File: src/rtl/sad_search_ctrl_pkg.sv
// Shared types and constants for the SAD candidate search controller.
package sad_search_ctrl_pkg;

    localparam int WIDTH_DEF   = 8;
    localparam int N_BEATS_DEF = 16;
    localparam int N_CAND_DEF  = 8;

    // One clear cycle, the read burst, one drain cycle and one compare cycle.
    localparam int CAND_CYCLES = N_BEATS_DEF + 3;

    function automatic int sad_width(input int pix_w);
        return pix_w + 6;
    endfunction

    localparam int SAD_W_DEF = sad_width(WIDTH_DEF);

    typedef enum logic [2:0] {
        ST_IDLE,
        ST_CLEAR,
        ST_READ,
        ST_DRAIN,
        ST_COMPARE,
        ST_DONE
    } state_t;

endpackage

File: src/rtl/sad_best_tracker.sv
// Running-minimum register for the SAD search: keeps the smallest SAD and its candidate index.
module sad_best_tracker #(
    parameter int SAD_W  = 14,
    parameter int CIDX_W = 3
) (
    input  logic              clk,
    input  logic              rst,
    input  logic              load_first,
    input  logic              cmp_en,
    input  logic [SAD_W-1:0]  sad_in,
    input  logic [CIDX_W-1:0] cand,
    output logic [SAD_W-1:0]  best_sad,
    output logic [CIDX_W-1:0] best_idx
);

    logic take;

    // Strict less-than keeps the lower index on ties.
    assign take = cmp_en && (load_first || (sad_in < best_sad));

    always_ff @(posedge clk or negedge rst) begin
        if (!rst) begin
            best_sad <= '0;
            best_idx <= '0;
        end else if (take) begin
            best_sad <= sad_in;
            best_idx <= cand;
        end
    end

endmodule

File: src/rtl/sad_search_ctrl.sv
// Sequences one SAD datapath over N_CAND candidate blocks and reports the best match.
//   state   | meaning
//   IDLE    | waiting for start
//   CLEAR   | clear accumulator, beat = 0
//   READ    | issue N_BEATS reads for the current candidate
//   DRAIN   | last beat accumulates
//   COMPARE | sad_in complete, update best, pick next candidate
//   DONE    | result valid until ack
module sad_search_ctrl
    import sad_search_ctrl_pkg::*;
#(
    parameter int WIDTH   = WIDTH_DEF,
    parameter int N_BEATS = N_BEATS_DEF,
    parameter int N_CAND  = N_CAND_DEF,
    parameter int BEAT_W  = 4,
    parameter int CIDX_W  = 3,
    parameter int SAD_W   = sad_width(WIDTH)
) (
    input  logic                     clk,
    input  logic                     rst,
    input  logic                     start,
    input  logic                     ack,
    input  logic                     abort,
    output logic [BEAT_W-1:0]        ori_addr,
    output logic [CIDX_W+BEAT_W-1:0] can_addr,
    output logic                     mem_rd,
    output logic                     sad_clr,
    output logic                     sad_en,
    input  logic [SAD_W-1:0]         sad_in,
    output logic                     busy,
    output logic                     done,
    output logic [SAD_W-1:0]         best_sad,
    output logic [CIDX_W-1:0]        best_idx
);

    state_t              state;
    state_t              state_nxt;
    logic [BEAT_W-1:0]   beat;
    logic [CIDX_W-1:0]   cand;
    logic                sad_en_q;
    logic                last_beat;
    logic                last_cand;
    logic                kill;

    assign last_beat = (beat == BEAT_W'(N_BEATS - 1));
    assign last_cand = (cand == CIDX_W'(N_CAND - 1));
    assign kill      = abort && (state != ST_IDLE);

    always_ff @(posedge clk or negedge rst) begin
        if (!rst) begin
            state <= ST_IDLE;
        end else begin
            state <= state_nxt;
        end
    end

    always_comb begin
        state_nxt = state;
        if (kill) begin
            state_nxt = ST_IDLE;
        end else begin
            case (state)
                ST_IDLE:    if (start && !abort) state_nxt = ST_CLEAR;
                ST_CLEAR:   state_nxt = ST_READ;
                ST_READ:    if (last_beat) state_nxt = ST_DRAIN;
                ST_DRAIN:   state_nxt = ST_COMPARE;
                ST_COMPARE: state_nxt = last_cand ? ST_DONE : ST_CLEAR;
                ST_DONE:    if (ack) state_nxt = ST_IDLE;
                default:    state_nxt = ST_IDLE;
            endcase
        end
    end

    always_comb begin
        mem_rd  = 1'b0;
        sad_clr = 1'b0;
        busy    = 1'b1;
        done    = 1'b0;
        case (state)
            ST_IDLE:  busy    = 1'b0;
            ST_CLEAR: sad_clr = 1'b1;
            ST_READ:  mem_rd  = 1'b1;
            ST_DONE:  done    = 1'b1;
            default:  ;
        endcase
    end

    always_ff @(posedge clk or negedge rst) begin
        if (!rst) begin
            beat <= '0;
            cand <= '0;
        end else if (kill) begin
            beat <= '0;
            cand <= '0;
        end else begin
            case (state)
                ST_IDLE:    if (start) cand <= '0;
                ST_CLEAR:   beat <= '0;
                ST_READ:    beat <= beat + BEAT_W'(1);
                ST_COMPARE: if (!last_cand) cand <= cand + CIDX_W'(1);
                default:    ;
            endcase
        end
    end

    // Memory data lands one cycle after the read strobe, so accumulation trails it by one.
    always_ff @(posedge clk or negedge rst) begin
        if (!rst) begin
            sad_en_q <= 1'b0;
        end else begin
            sad_en_q <= mem_rd && !abort;
        end
    end

    assign sad_en   = sad_en_q;
    assign ori_addr = beat;
    assign can_addr = {cand, beat};

    // An abort landing on COMPARE must not leave a partial result behind.
    sad_best_tracker #(
        .SAD_W  (SAD_W),
        .CIDX_W (CIDX_W)
    ) u_best (
        .clk        (clk),
        .rst        (rst),
        .load_first (cand == '0),
        .cmp_en     ((state == ST_COMPARE) && !abort),
        .sad_in     (sad_in),
        .cand       (cand),
        .best_sad   (best_sad),
        .best_idx   (best_idx)
    );

endmodule

File: config.mk
export PLATFORM = ihp-sg13g2
export DESIGN_NAME = sad_search_ctrl
export DESIGN_NICKNAME = d
export VERILOG_FILES = /design/src/rtl/sad_search_ctrl_pkg.sv /design/src/rtl/sad_best_tracker.sv /design/src/rtl/sad_search_ctrl.sv
export SDC_FILE = /design/constraint.sdc
export NUM_CORES = 1
export LEC_CHECK = 0
export BUFFER_PORTS_ARGS = -buffer_cell sg13g2_buf_2
export CORE_UTILIZATION = 33
export DETAILED_ROUTE_END_ITERATION = 10
export GPL_TIMING_DRIVEN = 0
export PLACE_DENSITY = 0.53
export SYNTH_ARGS = -nofsm -noshare
export SYNTH_HDL_FRONTEND = slang
export SYNTH_SLANG_ARGS = --single-unit
File: constraint.sdc
create_clock -name clk -period 1.67 [get_ports clk]
set_clock_uncertainty 0.15 [all_clocks]
set_input_delay 0.334 -clock clk [delete_from_list [all_inputs] [get_ports clk]]
set_output_delay 0.334 -clock clk [all_outputs]
set_load 0.03 [all_outputs]
==> results of run 1 <==
[layout by cell type (no fill, tap or decap), drive strengths merged, types with 5 or more instances in the layout]
cell	n
nor2b	11
nor2	12
a21oi	7
a22oi	6
dfrbpq	28
mux2	14
a21o	5
nor3	7
nand2	13
nand2b	13
o21ai	22
buf	80
inv	16
[flip-flops by register name, indices dropped and copies added, names as in the netlist]
signal	flops
ori_addr	4
cand	3
u_best.best_idx	3
state	3
sad_en	1
u_best.best_sad	14
[final timing paths]
kind,endpoint,slack (ns),cells after the start
max,busy,0.1,6
min,u_best.best_idx[0],0.16,2
max reg2reg,u_best.best_sad[11],0.1,10
min reg2reg,u_best.best_idx[0],0.16,2
max in group asynchronous,u_best.best_idx[2],0.63,3
min in group asynchronous,u_best.best_sad[13],0.37,2
[final cells by class]
type                            count  area [um^2]  share of cell area, %
Clock buffer                        5        72.58                  2.021
Buffer                              9        97.98                  2.729
Sequential cell                    28         1374                  38.25
Multi-Input combinational cell    131         1363                  37.95
Timing Repair Buffer               66        596.9                  16.62
Inverter                           16        87.09                  2.425
[where the power goes]
part	switching [W]	internal, W
registers	0.000101	0.00116
clock network	0.000145	0.000111
logic	0.000519	0.000367
total	0.000765	0.00164
[critical path: cells and delay by family, from the launching register on]
family                 cells  cell delay, ns
buffers and inverters      4            0.40
and+or+nand+nor            2            0.29
DFF                        1            0.20
[through the flow]
step / hold WS [ns] / instances
after floorplan: 0.1832 / 184
after global placement: 0.1512 / 235
after detailed placement: 0.1426 / 245
after CTS: 0.1592 / 255
after global routing: 0.1674 / 255
final: 0.1559 / 255
[kinds of logic (layout without fill, tap and decap cells)]
kind of cell              count (synthesis)  after routing
muxes                                    14             14
and+or+nand+nor                          74             74
DFF                                      28             28
buffers and inverters                    25             96
AOI/OAI and AO/OA                        42             42
xor gates and xnor gates                  1              1
[what timing repair did]
| action | in CTS | in global routing |
|---|---|---|
| pin swaps | 3 | 4 |
| setup endpoints to repair | 17 | 13 |
| setup buffers | 5 | 1 |
| gates resized for setup | 4 | 4 |
[routing by layer]
| metal | vias up | share of wire (%) | track usage (%) | wire length (um) |
|---|---|---|---|---|
| Metal4 | 2 | 0.68 | 0.1436 | 42 |
| Metal3 | 7 | 47 | 8.669 | 2901 |
| Metal2 | 654 | 52 | 12.96 | 3207 |
| Metal5 | - | 0.34 | 0 | 21 |
| Metal1 | 799 | - | - | - |
==> results.py, run 1 <==
metrics = {
    "logic_synthesis": {
        "synth_flop_cell": "dfrbpq_1",
        "avgSynthCellArea_um2": 15.86,
        "synth-simple-area-share_pct": 22.95,
        "yosys-top-cells-count": "dfrbpq_1 (28), o21ai_1 (22), inv_1 (16)",
        "synth_top_area_cell": "dfrbpq_1",
        "ys_ff_latch": 28,
        "seq_area_frac_synth_pct": 47.02,
        "synth-compound-area-share_pct": 14.42,
        "synthXorXnorAreaFrac_pct": 0.4976,
        "synth.area.mux_share_pct": 8.769,
        "synth.most_common_cell": "dfrbpq_1",
        "synth_top_area_share_pct": 47.02,
        "synth_cell_types": 28,
        "yosys-top-cells-area": "dfrbpq_1 (47%), mux2_1 (8.1%), o21ai_1 (6.8%), nand2b_1 (3.7%), nor2b_1 (3.4%)",
        "syn_area_um2": 2918,
        "syn_inst": 184,
        "synth_comb_area_leader": "simple AND/OR/NAND/NOR gates",
        "ys.warnings.count": 1,
        "syn-num-nets": 203,
    },
    "route": {
        "wl_um": 6171,
        "drc_errors": 0,
        "dr_total_vias": 1462,
        "wl_per_cell_um": 24.20,
        "first_pass_iters": 4,
        "viasPerCell": 5.733,
        "ant_nets": 0,
        "drt_iter0_markers": 96,
    },
    "floorplan": {
        "start_util_pct": 34.36,
        "dieHeight_um": 129.0,
        "ios": 52,
        "num_rows": 24,
        "fp.dieW_um": 129.0,
        "die_area_um2": 16650,
        "taps": 0,
        "core_um2": 8491,
    },
    "critical_path": {
        "timing.rr.start": "state[2]",
        "crit_type": "reg -> out",
        "crit_top_cell": "buf_2",
        "crit_required_ns": 1.19,
        "cp-start-kind": "flop",
        "path_cells": "buf_1, buf_2, or2_2, nor2_1, inv_1, buf_2",
        "crit_slowest_cell": "dfrbpq_1",
        "cp_slowest_stage_delay_ns": 0.20,
        "cp_max_fo": 8,
        "endpoint_kind": "output pin",
        "critPathArrivalTime_ns": 1.09,
        "startpoint": "state[0]",
    },
    "cts": {
        "cts_sinks": 28,
        "hold_buffers": 0,
        "numCtsBuffers": 5,
        "clockBufferDepth": 2,
        "clock_latency_ns": 0.20,
        "cts.clk_slew.worst_paths_ns": 0.05,
        "clockRootBuffer": "buf_4",
        "htreeDepth": 2,
        "cts_tree": "built",
    },
    "layout": {
        "synthToLayoutAreaGrowth_pct": 23.07,
        "drive_above_1_share_pct": 26.67,
        "fin_nets": 276,
        "design_area_um2": 3591,
        "diodes": 0,
        "n_fill_cell": 545,
        "final_util_pct": 42.29,
    },
    "status": {
        "status": "finished, final reports clean",
    },
    "sta": {
        "rsz0062_at_grt": "no",
        "relSlewSlack_pct": 90.59,
        "min_period_over_period_pct": 94.11,
        "tns_ns": 0,
        "drv_fanout": 0,
        "max_clock_freq_ghz": 0.6363,
        "finalHoldViolCount": 0,
        "worst_slack_ns": 0.09843,
        "worst_pin_slew_ns": 0.2361,
        "report.final.slew_viol_count": 0,
        "timing.final.crit_period_ns": 1.572,
        "setup_viol": 0,
    },
    "placed_design": {
        "gp_congestion": 0.4686,
        "place_ws_ns": -0.4393,
        "placed_area_um2": 3453,
        "dp_hpwl_um": 4920,
        "io_buffers": 51,
    },
    "grt": {
        "antenna_found_initial": 0,
        "grt_pass1_wl_um": 9583,
        "overflow": 0,
        "grtUsageTotal_pct": 5.317,
        "grt_pass1_vias": 1543,
        "grt_max_degree": 9,
    },
    "pwr": {
        "p_leak_nw": 322.1,
        "ir_worst_vdd_uv": 3119,
        "powerDensity_nw_per_um2": 669.6,
        "power_w": 0.002404,
    },
    "worst_hold_path": {
        "worst_hold_startpoint": "cand[0]",
        "hp-class": "reg -> reg",
    },
    "flow_run": {
        "cap_violations": 0,
    },
}
No activity file was read; power rests on OpenSTA's default activity.
==> run 2, diff against run 1 <==
--- a/config.mk
+++ b/config.mk
@@ -10,3 +10,2 @@
 export DETAILED_ROUTE_END_ITERATION = 10
-export GPL_TIMING_DRIVEN = 0
 export PLACE_DENSITY = 0.53
==> constraint.sdc (replaced) <==
create_clock -name clk -period 1.67 [get_ports clk]
set_clock_uncertainty 0.15 [all_clocks]
set_input_delay 0.0835 -clock clk [delete_from_list [all_inputs] [get_ports clk]]
set_output_delay 0.0835 -clock clk [all_outputs]
set_load 0.03 [all_outputs]
==> run 2 against run 1 <==
  * Count of clock-buffer cells in the layout stayed put
  * Clock power is essentially flat
  * Hold slack lost 0.11 ns
  * Sequential share of layout area is 1.6 points lower
  * Global-route usage up 0.10 points
  * Sequential cell count did not move
  * Design area up 4.3%
  * Combinational power fell by 1%
  * Die area did not move
  * Maximum frequency is 1.1% higher
  * Non-clock buffer count is 7 higher
  * Setup slack better by 0.017 ns
  * Critical endpoint is now u_best.best_sad[5]
  * Largest cell class unchanged
==> results.py, run 2 (synthesis results as in run 1) <==
metrics = {
    "critical_path": {
        "cp-start-kind": "input port",
        "endpoint_kind": "flop",
        "cp_max_fo": 6,
        "crit_required_ns": 1.60,
        "critPathArrivalTime_ns": 1.49,
        "crit_family": "buffers and inverters",
        "crit_slowest_cell": "dlygate4sd3_1",
        "crit_type": "in -> reg",
        "critPathBufInv": 3,
        "path_cells": "dlygate4sd3_1, buf_2, nand2b_1, nand4_1, nor3_1, a221oi_1, buf_1, nor2_2, mux2_1",
        "cp_slowest_stage_delay_ns": 0.36,
    },
    "sta": {
        "min_period_over_period_pct": 93.08,
        "rsz0062_at_grt": "no",
        "timing.final.crit_period_ns": 1.554,
        "setup_viol": 0,
        "drv_fanout": 0,
        "worst_pin_slew_ns": 0.2479,
        "hold_ws_ns": 0.04589,
        "max_clock_freq_ghz": 0.6433,
        "tns_ns": 0,
        "report.final.slew_viol_count": 0,
        "finalHoldViolCount": 0,
        "relSlewSlack_pct": 90.11,
    },
    "cts": {
        "cts_sinks": 28,
        "clockBufferDepth": 2,
        "clockRootBuffer": "buf_4",
        "cts.clk_slew.worst_paths_ns": 0.05,
        "cts_tree": "built",
        "htreeDepth": 2,
        "clock_latency_ns": 0.20,
        "numCtsBuffers": 5,
    },
    "pwr": {
        "powerDensity_nw_per_um2": 640.2,
        "p_leak_nw": 313.9,
        "ir_worst_vdd_uv": 3520,
    },
    "placed_design": {
        "gp_congestion": 0.4674,
        "placed_area_um2": 3387,
        "io_buffers": 51,
        "dp_hpwl_um": 4878,
    },
    "layout": {
        "fin_nets": 283,
        "layout_common_cells": "buf_2 (53), dfrbpq_1 (28), o21ai_1 (22), inv_1 (16), dlygate4sd3_1 (16)",
        "drive_above_1_share_pct": 24.43,
        "largest_register_ffs": 14,
        "diodes": 0,
        "final_common_cell": "buf_2",
        "design_area_um2": 3745,
        "synthToLayoutAreaGrowth_pct": 28.36,
        "top_register": "u_best.best_sad",
    },
    "floorplan": {
        "fp.dieW_um": 129.0,
        "die_area_um2": 16650,
        "num_rows": 24,
        "start_util_pct": 34.36,
        "core_um2": 8491,
        "dieHeight_um": 129.0,
        "ios": 52,
        "taps": 0,
    },
    "grt": {
        "antenna_found_initial": 0,
        "grtUsageTotal_pct": 5.417,
        "grt_pass1_wl_um": 9979,
        "overflow": 0,
        "grt_pass1_vias": 1582,
        "grt_max_degree": 9,
    },
    "route": {
        "wl_um": 6197,
        "ant_nets": 0,
        "viasPerCell": 5.637,
        "drc_errors": 0,
        "first_pass_iters": 4,
        "wl_per_cell_um": 23.65,
        "drt_iter0_markers": 51,
        "dr_total_vias": 1477,
    },
    "status": {
        "status": "finished, final reports clean",
    },
    "worst_hold_path": {
        "hp-class": "in -> reg",
    },
    "flow_run": {
        "cap_violations": 0,
    },
}
run 2: changes by cell type in the layout (fill, tap and decap cells not counted), sizes merged:
cell,delta
dlygate4sd3,+16
buf,-9
run 2: final cells by class:
type | count | area (um^2)
Multi-Input combinational cell | 131 | 1361
Clock buffer | 5 | 72.58
Fill cell | 540 | 4746
Sequential cell | 28 | 1372
Inverter | 16 | 87.09
Timing Repair Buffer | 82 | 852.8
run 2: worst min-delay path, cell delays in order:
cell and delay (ns):
buf_2 0.06, a21o_1 0.10, o21ai_1 0.05, and2_1 0.07
run 2: per-stage QoR:
step / power (W) / util (%) / setup WS, ns / cells
after floorplan: 0.001846 / - / 0.1474 / 184
after global routing: 0.002537 / 44.10 / 0.01569 / 262
final: 0.002397 / 44.10 / 0.1155 / 262
after global placement: 0.002145 / 39.89 / 0.2368 / 240
after CTS: 0.002411 / 43.82 / 0.04458 / 261
after detailed placement: 0.002138 / 39.89 / 0.1958 / 240
run 2: repair_timing:
action                                 4_1_cts  5_1_grt
setup buffers                                0        1
hold buffers                                16        0
endpoints found under the hold margin       19        0
resized for setup                            0        0
setup endpoints to repair                    0        2
run 2: final timing paths:
| kind | from | end | slack, ns | depth (start not counted) |
|---|---|---|---|---|
| worst max-delay path | sad_in[8] | u_best.best_sad[5] | 0.12 | 9 |
| worst min-delay path | ack | state[0] | 0.05 | 4 |
| worst max register to register | u_best.best_sad[8] | u_best.best_sad[5] | 0.25 | 7 |
| worst min register to register | u_best.best_idx[2] | u_best.best_idx[2] | 0.16 | 2 |
| max in group asynchronous | rst | cand[0] | 0.65 | 4 |
| min in group asynchronous | rst | u_best.best_sad[0] | 0.31 | 2 |
run 2: report_power, final:
part	switching (W)	internal [W]
combinational	0.000517	0.000360
clock	0.000143	0.000111
sequential	0.000106	0.00116
run 2: metal layers:
metal	global-route usage, %	vias up	wire (um)
Metal2	13.47	652	3347
Metal1	-	813	-
Metal5	0	-	0
Metal4	0	0	37
Metal3	8.735	12	2812
